## config.mk

```make
export PLATFORM = asap7
export DESIGN_NAME = fix_length_p2b_tx
export DESIGN_NICKNAME = d
export VERILOG_FILES = /design/src/rtl/fixlen_pkg.sv /design/src/rtl/fixlen_pos_counter.sv /design/src/rtl/fix_length_p2b_tx.sv
export SDC_FILE = /design/constraint.sdc
export NUM_CORES = 1
export LEC_CHECK = 0
export BUFFER_PORTS_ARGS = -buffer_cell BUFx2_ASAP7_75t_R
export CAP_MARGIN = 10
export CORE_MARGIN = 1
export CORE_UTILIZATION = 50
export CORNER = BC
export DETAILED_ROUTE_END_ITERATION = 12
export GPL_TIMING_DRIVEN = 1
export PLACE_DENSITY_LB_ADDON = 0.2
export SLEW_MARGIN = 20
export SYNTH_ARGS = -nofsm -noshare
export SYNTH_HDL_FRONTEND = slang
export SYNTH_SLANG_ARGS = --single-unit
```

## constraint.sdc

```tcl
# times in ps, capacitances in fF
create_clock -name clock_clk -period 351 [get_ports clock_clk]
set_clock_uncertainty 5 [all_clocks]
set_input_delay 52.65 -clock clock_clk [delete_from_list [all_inputs] [get_ports clock_clk]]
set_output_delay 52.65 -clock clock_clk [all_outputs]
set_load 2 [all_outputs]
```

## src/rtl/fixlen_pkg.sv

```systemverilog
// Shared definitions for the fixed-length packet transmitter and receiver.
// Both ends use these so they agree on symbol width and byte order
// (most-significant byte of a symbol travels first).
package fixlen_pkg;

  localparam int unsigned DEF_SYMBOL_PER_PACKET = 4;
  localparam int unsigned DEF_BYTES_PER_SYMBOL  = 4;
  localparam int unsigned DEF_BITS_PER_BYTES    = 8;
  localparam int unsigned SYMBOL_W = DEF_BYTES_PER_SYMBOL * DEF_BITS_PER_BYTES;

  // Width of one wide symbol for a given byte count and byte width.
  function automatic int unsigned symbol_width(input int unsigned bytes_per_symbol,
                                               input int unsigned bits_per_byte);
    return bytes_per_symbol * bits_per_byte;
  endfunction

  // Index width for a counter covering 0..n-1; never narrower than one bit.
  function automatic int unsigned idx_width(input int unsigned n);
    return (n <= 1) ? 1 : $clog2(n);
  endfunction

  // Result of checking one accepted symbol's sop/eop against its expected slot.
  typedef struct packed {
    logic sop_mismatch;
    logic eop_mismatch;
  } frame_chk_t;

endpackage

```

## src/rtl/fixlen_pos_counter.sv

```systemverilog
// Wrap-around position counter, 0..Range-1.
//   clk_i  : clock
//   rst_i  : synchronous active-high reset (to zero)
//   clr_i  : load zero, has priority over inc_i
//   inc_i  : advance by one, wrapping from Range-1 to 0
//   cnt_o  : current position
//   last_o : position equals Range-1
module fixlen_pos_counter
  import fixlen_pkg::*;
#(
  parameter int unsigned Range = 4,
  parameter int unsigned Width = idx_width(Range)
) (
  input  logic             clk_i,
  input  logic             rst_i,
  input  logic             clr_i,
  input  logic             inc_i,
  output logic [Width-1:0] cnt_o,
  output logic             last_o
);

  localparam logic [Width-1:0] LastVal = Width'(Range - 1);

  logic [Width-1:0] cnt_q, cnt_d;

  always_comb begin
    cnt_d = cnt_q;
    if (clr_i) begin
      cnt_d = '0;
    end else if (inc_i) begin
      cnt_d = (cnt_q == LastVal) ? '0 : cnt_q + 1'b1;
    end
  end

  always_ff @(posedge clk_i) begin
    if (rst_i) begin
      cnt_q <= '0;
    end else begin
      cnt_q <= cnt_d;
    end
  end

  assign cnt_o  = cnt_q;
  assign last_o = (cnt_q == LastVal);

endmodule

```

## src/rtl/fix_length_p2b_tx.sv

```systemverilog
// Fixed-length packet-to-bytes transmitter.
// Takes fixed-length packets of wide symbols on an Avalon-ST sink, holds one
// symbol at a time and streams it out MSB byte first on an Avalon-ST source,
// framing each packet with per-byte sop/eop. Input sop/eop are checked against
// the expected symbol slot; mismatches raise a one-cycle framing_error pulse.
// Ports:
//   clock_clk, reset_reset        : clock, synchronous active-high reset
//   asi_in0_*                     : symbol sink (data/valid/ready/sop/eop)
//   aso_out0_*                    : byte source (data/valid/ready/sop/eop)
//   framing_error                 : registered pulse, one per offending symbol
module fix_length_p2b_tx
  import fixlen_pkg::*;
#(
  parameter int unsigned SYMBOL_PER_PACKET = DEF_SYMBOL_PER_PACKET,
  parameter int unsigned BYTES_PER_SYMBOL  = DEF_BYTES_PER_SYMBOL,
  parameter int unsigned BITS_PER_BYTES    = DEF_BITS_PER_BYTES
) (
  input  logic                                       clock_clk,
  input  logic                                       reset_reset,
  input  logic [BYTES_PER_SYMBOL*BITS_PER_BYTES-1:0] asi_in0_data,
  input  logic                                       asi_in0_valid,
  output logic                                       asi_in0_ready,
  input  logic                                       asi_in0_startofpacket,
  input  logic                                       asi_in0_endofpacket,
  output logic [BITS_PER_BYTES-1:0]                  aso_out0_data,
  output logic                                       aso_out0_valid,
  input  logic                                       aso_out0_ready,
  output logic                                       aso_out0_startofpacket,
  output logic                                       aso_out0_endofpacket,
  output logic                                       framing_error
);

  localparam int unsigned SymW    = symbol_width(BYTES_PER_SYMBOL, BITS_PER_BYTES);
  localparam int unsigned ByteW   = idx_width(BYTES_PER_SYMBOL);
  localparam int unsigned SymIdxW = idx_width(SYMBOL_PER_PACKET);

  localparam logic [SymIdxW-1:0] SymLastIdx = SymIdxW'(SYMBOL_PER_PACKET - 1);

  logic [SymW-1:0]    hold_q, hold_d;
  logic               full_q, full_d;
  logic               err_q, err_d;

  logic [ByteW-1:0]   byte_idx;
  logic               byte_at_last;
  logic [SymIdxW-1:0] sym_idx;
  logic               sym_at_last;

  logic               last_byte;
  logic               src_hs;
  logic               load;
  logic               sym_adv;
  logic [SymIdxW-1:0] exp_pos;
  logic               exp_first;
  logic               exp_last;
  frame_chk_t         frame_chk;
  logic [BITS_PER_BYTES-1:0] out_byte;

  assign last_byte = full_q && byte_at_last;
  assign src_hs    = full_q && aso_out0_ready;
  assign sym_adv   = src_hs && last_byte;

  // A new symbol may enter while the last byte of the held one leaves.
  assign asi_in0_ready = !full_q || (last_byte && aso_out0_ready);
  assign load          = asi_in0_valid && asi_in0_ready;

  // Expected slot of a symbol loaded this cycle: sym_idx after this cycle's advance.
  always_comb begin
    exp_pos = sym_idx;
    if (sym_adv) begin
      exp_pos = sym_at_last ? '0 : sym_idx + 1'b1;
    end
  end

  assign exp_first = (exp_pos == '0);
  assign exp_last  = (exp_pos == SymLastIdx);

  always_comb begin
    frame_chk.sop_mismatch = asi_in0_startofpacket != exp_first;
    frame_chk.eop_mismatch = asi_in0_endofpacket != exp_last;
    err_d = load && (|frame_chk);
  end

  always_comb begin
    hold_d = hold_q;
    full_d = full_q;
    if (load) begin
      hold_d = asi_in0_data;
      full_d = 1'b1;
    end else if (sym_adv) begin
      full_d = 1'b0;
    end
  end

  always_ff @(posedge clock_clk) begin
    if (reset_reset) begin
      hold_q <= '0;
      full_q <= 1'b0;
      err_q  <= 1'b0;
    end else begin
      hold_q <= hold_d;
      full_q <= full_d;
      err_q  <= err_d;
    end
  end

  fixlen_pos_counter #(
    .Range (BYTES_PER_SYMBOL)
  ) u_byte_cnt (
    .clk_i  (clock_clk),
    .rst_i  (reset_reset),
    .clr_i  (load),
    .inc_i  (src_hs && !byte_at_last),
    .cnt_o  (byte_idx),
    .last_o (byte_at_last)
  );

  // An input sop always realigns the packet position to slot 0.
  fixlen_pos_counter #(
    .Range (SYMBOL_PER_PACKET)
  ) u_sym_cnt (
    .clk_i  (clock_clk),
    .rst_i  (reset_reset),
    .clr_i  (load && asi_in0_startofpacket),
    .inc_i  (sym_adv),
    .cnt_o  (sym_idx),
    .last_o (sym_at_last)
  );

  // Byte 0 is the most-significant lane of the held symbol.
  always_comb begin
    out_byte = '0;
    for (int unsigned i = 0; i < BYTES_PER_SYMBOL; i++) begin
      if (byte_idx == ByteW'(i)) begin
        out_byte = hold_q[(BYTES_PER_SYMBOL - 1 - i) * BITS_PER_BYTES +: BITS_PER_BYTES];
      end
    end
  end

  assign aso_out0_valid         = full_q;
  assign aso_out0_data          = out_byte;
  assign aso_out0_startofpacket = full_q && (byte_idx == '0) && (sym_idx == '0);
  assign aso_out0_endofpacket   = last_byte && sym_at_last;
  assign framing_error          = err_q;

endmodule
```

==> results.cfg, run 1 <==
[outcome]
status = finished, final reports clean

[layout]
layout.nets = 277
syn_to_final_growth_pct = 19.9
n_fill_cell = 293
final_cell_area_um2 = 30.4
drive_above_1_share = 0.329
utilization = 0.611
diodes = 0

[critical_path]
crit_path_end_kind = output port
critPathRequiredTime_ps = 293
startpoint_type = register
cp_data_arrival_time_ps = 229
critPathKind = register to output port
crit_fanout = 23

[floorplanning]
design.core.area_um2 = 49.7
die_h_um = 9.11
pin_count = 51
die_area_um2 = 83.1
initial_core_util = 0.510
rows = 26
die_w_um = 9.11

[synthesis]
synth_largest_area_cell = DFFHQNx1
syn_nets = 232
ys_seq_elements = 38
syn-mean-instance-area_um2 = 0.130
synth_cell_types = 26
postSynth.asyncResetShare = 0
netlist_instances = 194
yosysTopAreaCellShare = 0.438
synth_area_leaders = DFFHQNx1 (44%), AO22x1 (17%), INVx1 (7.3%)
synth_sequential_area_ratio = 0.438
ys.flop_type = DFFHQNx1
ys_warn_count = 1
netlist_area_um2 = 25.3

[clock_network]
h-tree-depth = 2
post_cts.repair.setup_buffers = 0
max-clock-path-buffers = 2
cts_sinks = 38
cts_resized = 0
cts_buffers = 5
cts-root-buf = BUFx2
worstSkewPairLatency_ps = 39
postCtsHoldBufs = 0
tritoncts = done
clk_pin_slew_ps = 25

[timing]
tightestPinTransition_ps = 86.8
setup_viol = 0
hold_viol = 0
hold_slack_ps = 15.9
rsz0062_at_grt = no
relSlewSlack = 0.729
finalSetupTns_ps = 0
min_period_over_period = 0.816
fin_crit_ps = 286
max_freq_mhz = 3490
slew_viol_final = 0
timing.final.ws_setup_ps = 64.6

[route]
via_count = 1768
drt_wl_total_um = 452
drc = 0
wl_m4_um = 39
drt-initial-drc-count = 58
post_drt_wl_per_cell_um = 1.55
m2Wirelength_um = 198
wl_m3_um = 184
via_per_inst = 6.05
first_pass_iters = 3
ant_nets = 0

[global_route]
grt_max_degree = 34
gr-total-overflow = 0
track_usage = 0.0740
grt_pass1_wl_um = 747
grt_pass1_vias = 1687

[power]
peakVddDrop_uv = 2350
power_leakage_uw = 0.0171
powerDensity_nw_per_um2 = 10800

[place]
dpl_cell_area_um2 = 29.6
portBuffers = 50
post-place-ws_ps = 111
gp_congestion = 0.516
hpwl_um = 337

[run]
maxCapViolations = 0

[min_path]
min_path_type = primary input to register
## sequential cells by signal, summed over array words and instances (netlist names)
| signal | count |
|---|---|
| u_byte_cnt.cnt_o | 2 |
| framing_error | 1 |
| aso_out0_valid | 1 |
| u_sym_cnt.cnt_o | 2 |
| hold_q | 32 |
## Yosys cell counts, drive strengths merged (2+ instances only)
library cell  number
OR2                2
AO22              32
AO21              17
OAI21              2
BUF               14
AND3               2
INV               42
OA211             10
NOR2              11
XOR2               2
AOI21              3
OA21               2
DFFHQN            38
OR3                2
NAND2              9
## cell families (layout without fill, tap and decap cells)
group,after synthesis,count (layout),synth area share
DFF,38,38,0.438
buffers and inverters,56,102,0.118
and+or+nand+nor,30,30,0.116
xor gates and xnor gates,2,2,0.0127
AOI/OAI and AO/OA,68,68,0.316
## path summary, 6_finish.rpt
path / from / endpoint / slack [ps] / cells past startpoint
hold reg to reg: hold_q[27] / hold_q[27] / 39 / 2
setup / recovery: u_byte_cnt.cnt_o[0] / aso_out0_data[4] / 65 / 5
hold / removal: reset_reset / aso_out0_valid / 16 / 2
setup reg to reg: u_byte_cnt.cnt_o[1] / u_byte_cnt.cnt_o[1] / 130 / 6
## layer usage
metal,vias to the layer above,share of wire,track usage
M6,0,0,0
M2,901,0.44,0.167
M3,89,0.41,0.129
M7,-,0,0
M4,37,0.086,0.0360
M5,0,0.066,0.0333
M1,741,-,-
## per-stage QoR
stage	power [µW]	cells
6_report	327	292
5_1_grt	337	292
4_1_cts	329	292
3_5_place_dp	232	284
3_3_place_gp	231	283
2_1_floorplan	217	194
## area by class of cell
| class | count | area, µm² | area share |
|---|---|---|---|
| Timing Repair Buffer | 52 | 3.88 | 0.128 |
| Sequential cell | 38 | 11.1 | 0.365 |
| Inverter | 42 | 1.84 | 0.0605 |
| Multi-Input combinational cell | 100 | 11.3 | 0.371 |
| Tap cell | 52 | 1.52 | 0.0500 |
| Clock buffer | 8 | 0.787 | 0.0259 |
## power by group
group | total, µW | switching [µW] | internal, µW | leakage (µW)
registers | 180 | 6.05 | 174 | 0.00619
logic | 45.5 | 21.6 | 23.9 | 0.0103
clock network | 102 | 53.1 | 48.8 | 0.000576
total | 327 | 80.7 | 247 | 0.0171
## placed cells by master (no fill, tap or decap)
cell / count
AO22x1: 32
OR3x1: 1
OA31x2: 1
OR3x2: 1
OR2x6: 1
OR2x2: 1
BUFx12: 1
AO21x1: 17
BUFx4f: 1
OR5x1: 1
AND5x1: 1
OA21x2: 2
AND3x4: 1
INVx1: 42
AOI21x1: 3
BUFx6f: 1
OAI21x1: 2
BUFx3: 1
NOR2x1: 11
OA211x2: 10
AOI22x1: 1
OR4x1: 1
NAND2x1: 9
DFFHQNx1: 38
XOR2x2: 2
AND3x1: 1
AND4x1: 1
BUFx2: 56
## critical path, stage by stage, from the launching register on
cell and delay [ps]:
DFFHQNx1 76, BUFx3 41, NAND2x1 9, OA211x2 26, AO21x1 16, BUFx2 16
Power figures use the tool's default switching activity.
==> inputs of run 2 (changes only) <==
--- a/config.mk
+++ b/config.mk
@@ -8,7 +8,7 @@
 export BUFFER_PORTS_ARGS = -buffer_cell BUFx2_ASAP7_75t_R
 export CAP_MARGIN = 10
 export CORE_MARGIN = 1
-export CORE_UTILIZATION = 50
+export CORE_UTILIZATION = 48
 export CORNER = BC
 export DETAILED_ROUTE_END_ITERATION = 12
 export GPL_TIMING_DRIVEN = 1
==> constraint.sdc (replaced) <==
# times in ps, capacitances in fF
create_clock -name clock_clk -period 240 [get_ports clock_clk]
set_clock_uncertainty 5 [all_clocks]
set_input_delay 36 -clock clock_clk [delete_from_list [all_inputs] [get_ports clock_clk]]
set_output_delay 36 -clock clock_clk [all_outputs]
set_load 2 [all_outputs]
==> run 2 against run 1 <==
  * Non-clock buffer count is 2 higher
  * Combinational power is 49% higher
  * Hold slack worse by 13 ps
  * Critical endpoint is now aso_out0_data[0]
==> results.cfg, run 2 (synthesized netlist as in run 1, its figures left out) <==
[route]
drt_wl_total_um = 433
wl_m4_um = 35
ant_nets = 0
via_count = 1714
first_pass_iters = 4
wl_m3_um = 185
m2Wirelength_um = 182
post_drt_wl_per_cell_um = 1.47
drt-initial-drc-count = 28
via_per_inst = 5.83
drc = 0

[floorplanning]
die_h_um = 9.26
initial_core_util = 0.502
rows = 26
die_area_um2 = 85.8
die_w_um = 9.26
pin_count = 51
design.core.area_um2 = 50.4

[run]
maxCapViolations = 0

[min_path]
min_path_type = primary input to register

[outcome]
status = finished, final reports clean

[layout]
layout.nets = 279
final_common_cell = BUFx2
largest_reg_flops = 32
final_cell_area_um2 = 30.6
diodes = 0
n_fill_cell = 305
utilization = 0.607
syn_to_final_growth_pct = 20.9
largest_register = hold_q
layout_common_cells = BUFx2 (57), INVx1 (42), DFFHQNx1 (36)
drive_above_1_share = 0.343

[timing]
slew_viol_final = 0
hold_viol = 0
max_freq_mhz = 4320
finalSetupTns_ps = 0
hold_slack_ps = 3.21
fin_crit_ps = 231
rsz0062_at_grt = no
setup_viol = 0
relSlewSlack = 0.824
min_period_over_period = 0.964
tightestPinTransition_ps = 56.3

[power]
powerDensity_nw_per_um2 = 15600
power_leakage_uw = 0.0175
peakVddDrop_uv = 2930

[clock_network]
cts_buffers = 5
cts-root-buf = BUFx2
h-tree-depth = 2
worstSkewPairLatency_ps = 39
clk_pin_slew_ps = 26
cts_sinks = 38
max-clock-path-buffers = 2
tritoncts = done

[critical_path]
r2r_slack_ps = 49
critPathMaxStageDelay_ps = 55
cp_data_arrival_time_ps = 190
critPathKind = register to output port
crit_path_end_kind = output port
startpoint_type = register
critPathRequiredTime_ps = 199
crit_fanout = 32
cp_cell_sequence = BUFx6f -> NAND2x1 -> OA211x2 -> AO21x1 -> BUFx2
crit_path_top_delay_cell = DFFHQNx2

[place]
hpwl_um = 329
gp_congestion = 0.509
dpl_cell_area_um2 = 29.7
portBuffers = 50

[global_route]
track_usage = 0.0683
grt_max_degree = 34
grt_pass1_vias = 1796
gr-total-overflow = 0
grt_pass1_wl_um = 756
==> run 2: layout make-up <==
class,count,area (µm²),share of cell area
multi-input combinational,100,11.3,0.368
sequential,38,11.1,0.363
timing repair buffer,54,4.10,0.134
inverter,42,1.84,0.0600
tap,52,1.52,0.0495
clock buffer,8,0.787,0.0257
==> run 2: repair_timing <==
item / 4_1_cts / 5_1_grt
setup endpoints to repair: 0 / 8
gates resized for setup: 0 / 2
setup buffers: 0 / 0
endpoints found under the hold margin: 1 / 0
hold buffers: 1 / 0
==> run 2: layer usage <==
layer	share of wire	track usage
M3	0.43	0.123
M7	0	0
M6	0	0
M2	0.42	0.147
M4	0.081	0.0326
M5	0.067	0.0340
==> run 2: where the power goes <==
| part | switching (µW) | internal (µW) | leakage (µW) |
|---|---|---|---|
| sequential | 7.77 | 254 | 0.00628 |
| clock | 76.9 | 71.4 | 0.000576 |
| combinational | 32.4 | 35.4 | 0.0106 |
| total | 117 | 361 | 0.0175 |
==> run 2: worst paths after layout <==
path | start | end | depth (start not counted)
setup / recovery | u_byte_cnt.cnt_o[0] | aso_out0_data[0] | 5
hold / removal | asi_in0_data[18] | hold_q[18] | 2
setup reg to reg | u_byte_cnt.cnt_o[1] | u_sym_cnt.cnt_o[1] | 5
hold reg to reg | hold_q[3] | hold_q[3] | 2
==> run 2: critical path: cells and delay by family, from the launching register on <==
family	cells	cell delay [ps]
AO/OA/AOI/OAI	2	42
flip-flops	1	55
AND/OR/NAND/NOR	1	8
buffers and inverters	2	44
==> run 2: through the flow <==
stage               std cells  total power (µW)  setup slack (ps)
finish                    294               478              8.56
global route              294               492             0.482
floorplan                 194               317              66.0
detailed placement        285               339              45.9
CTS                       294               480              1.49
global placement          285               339              45.9
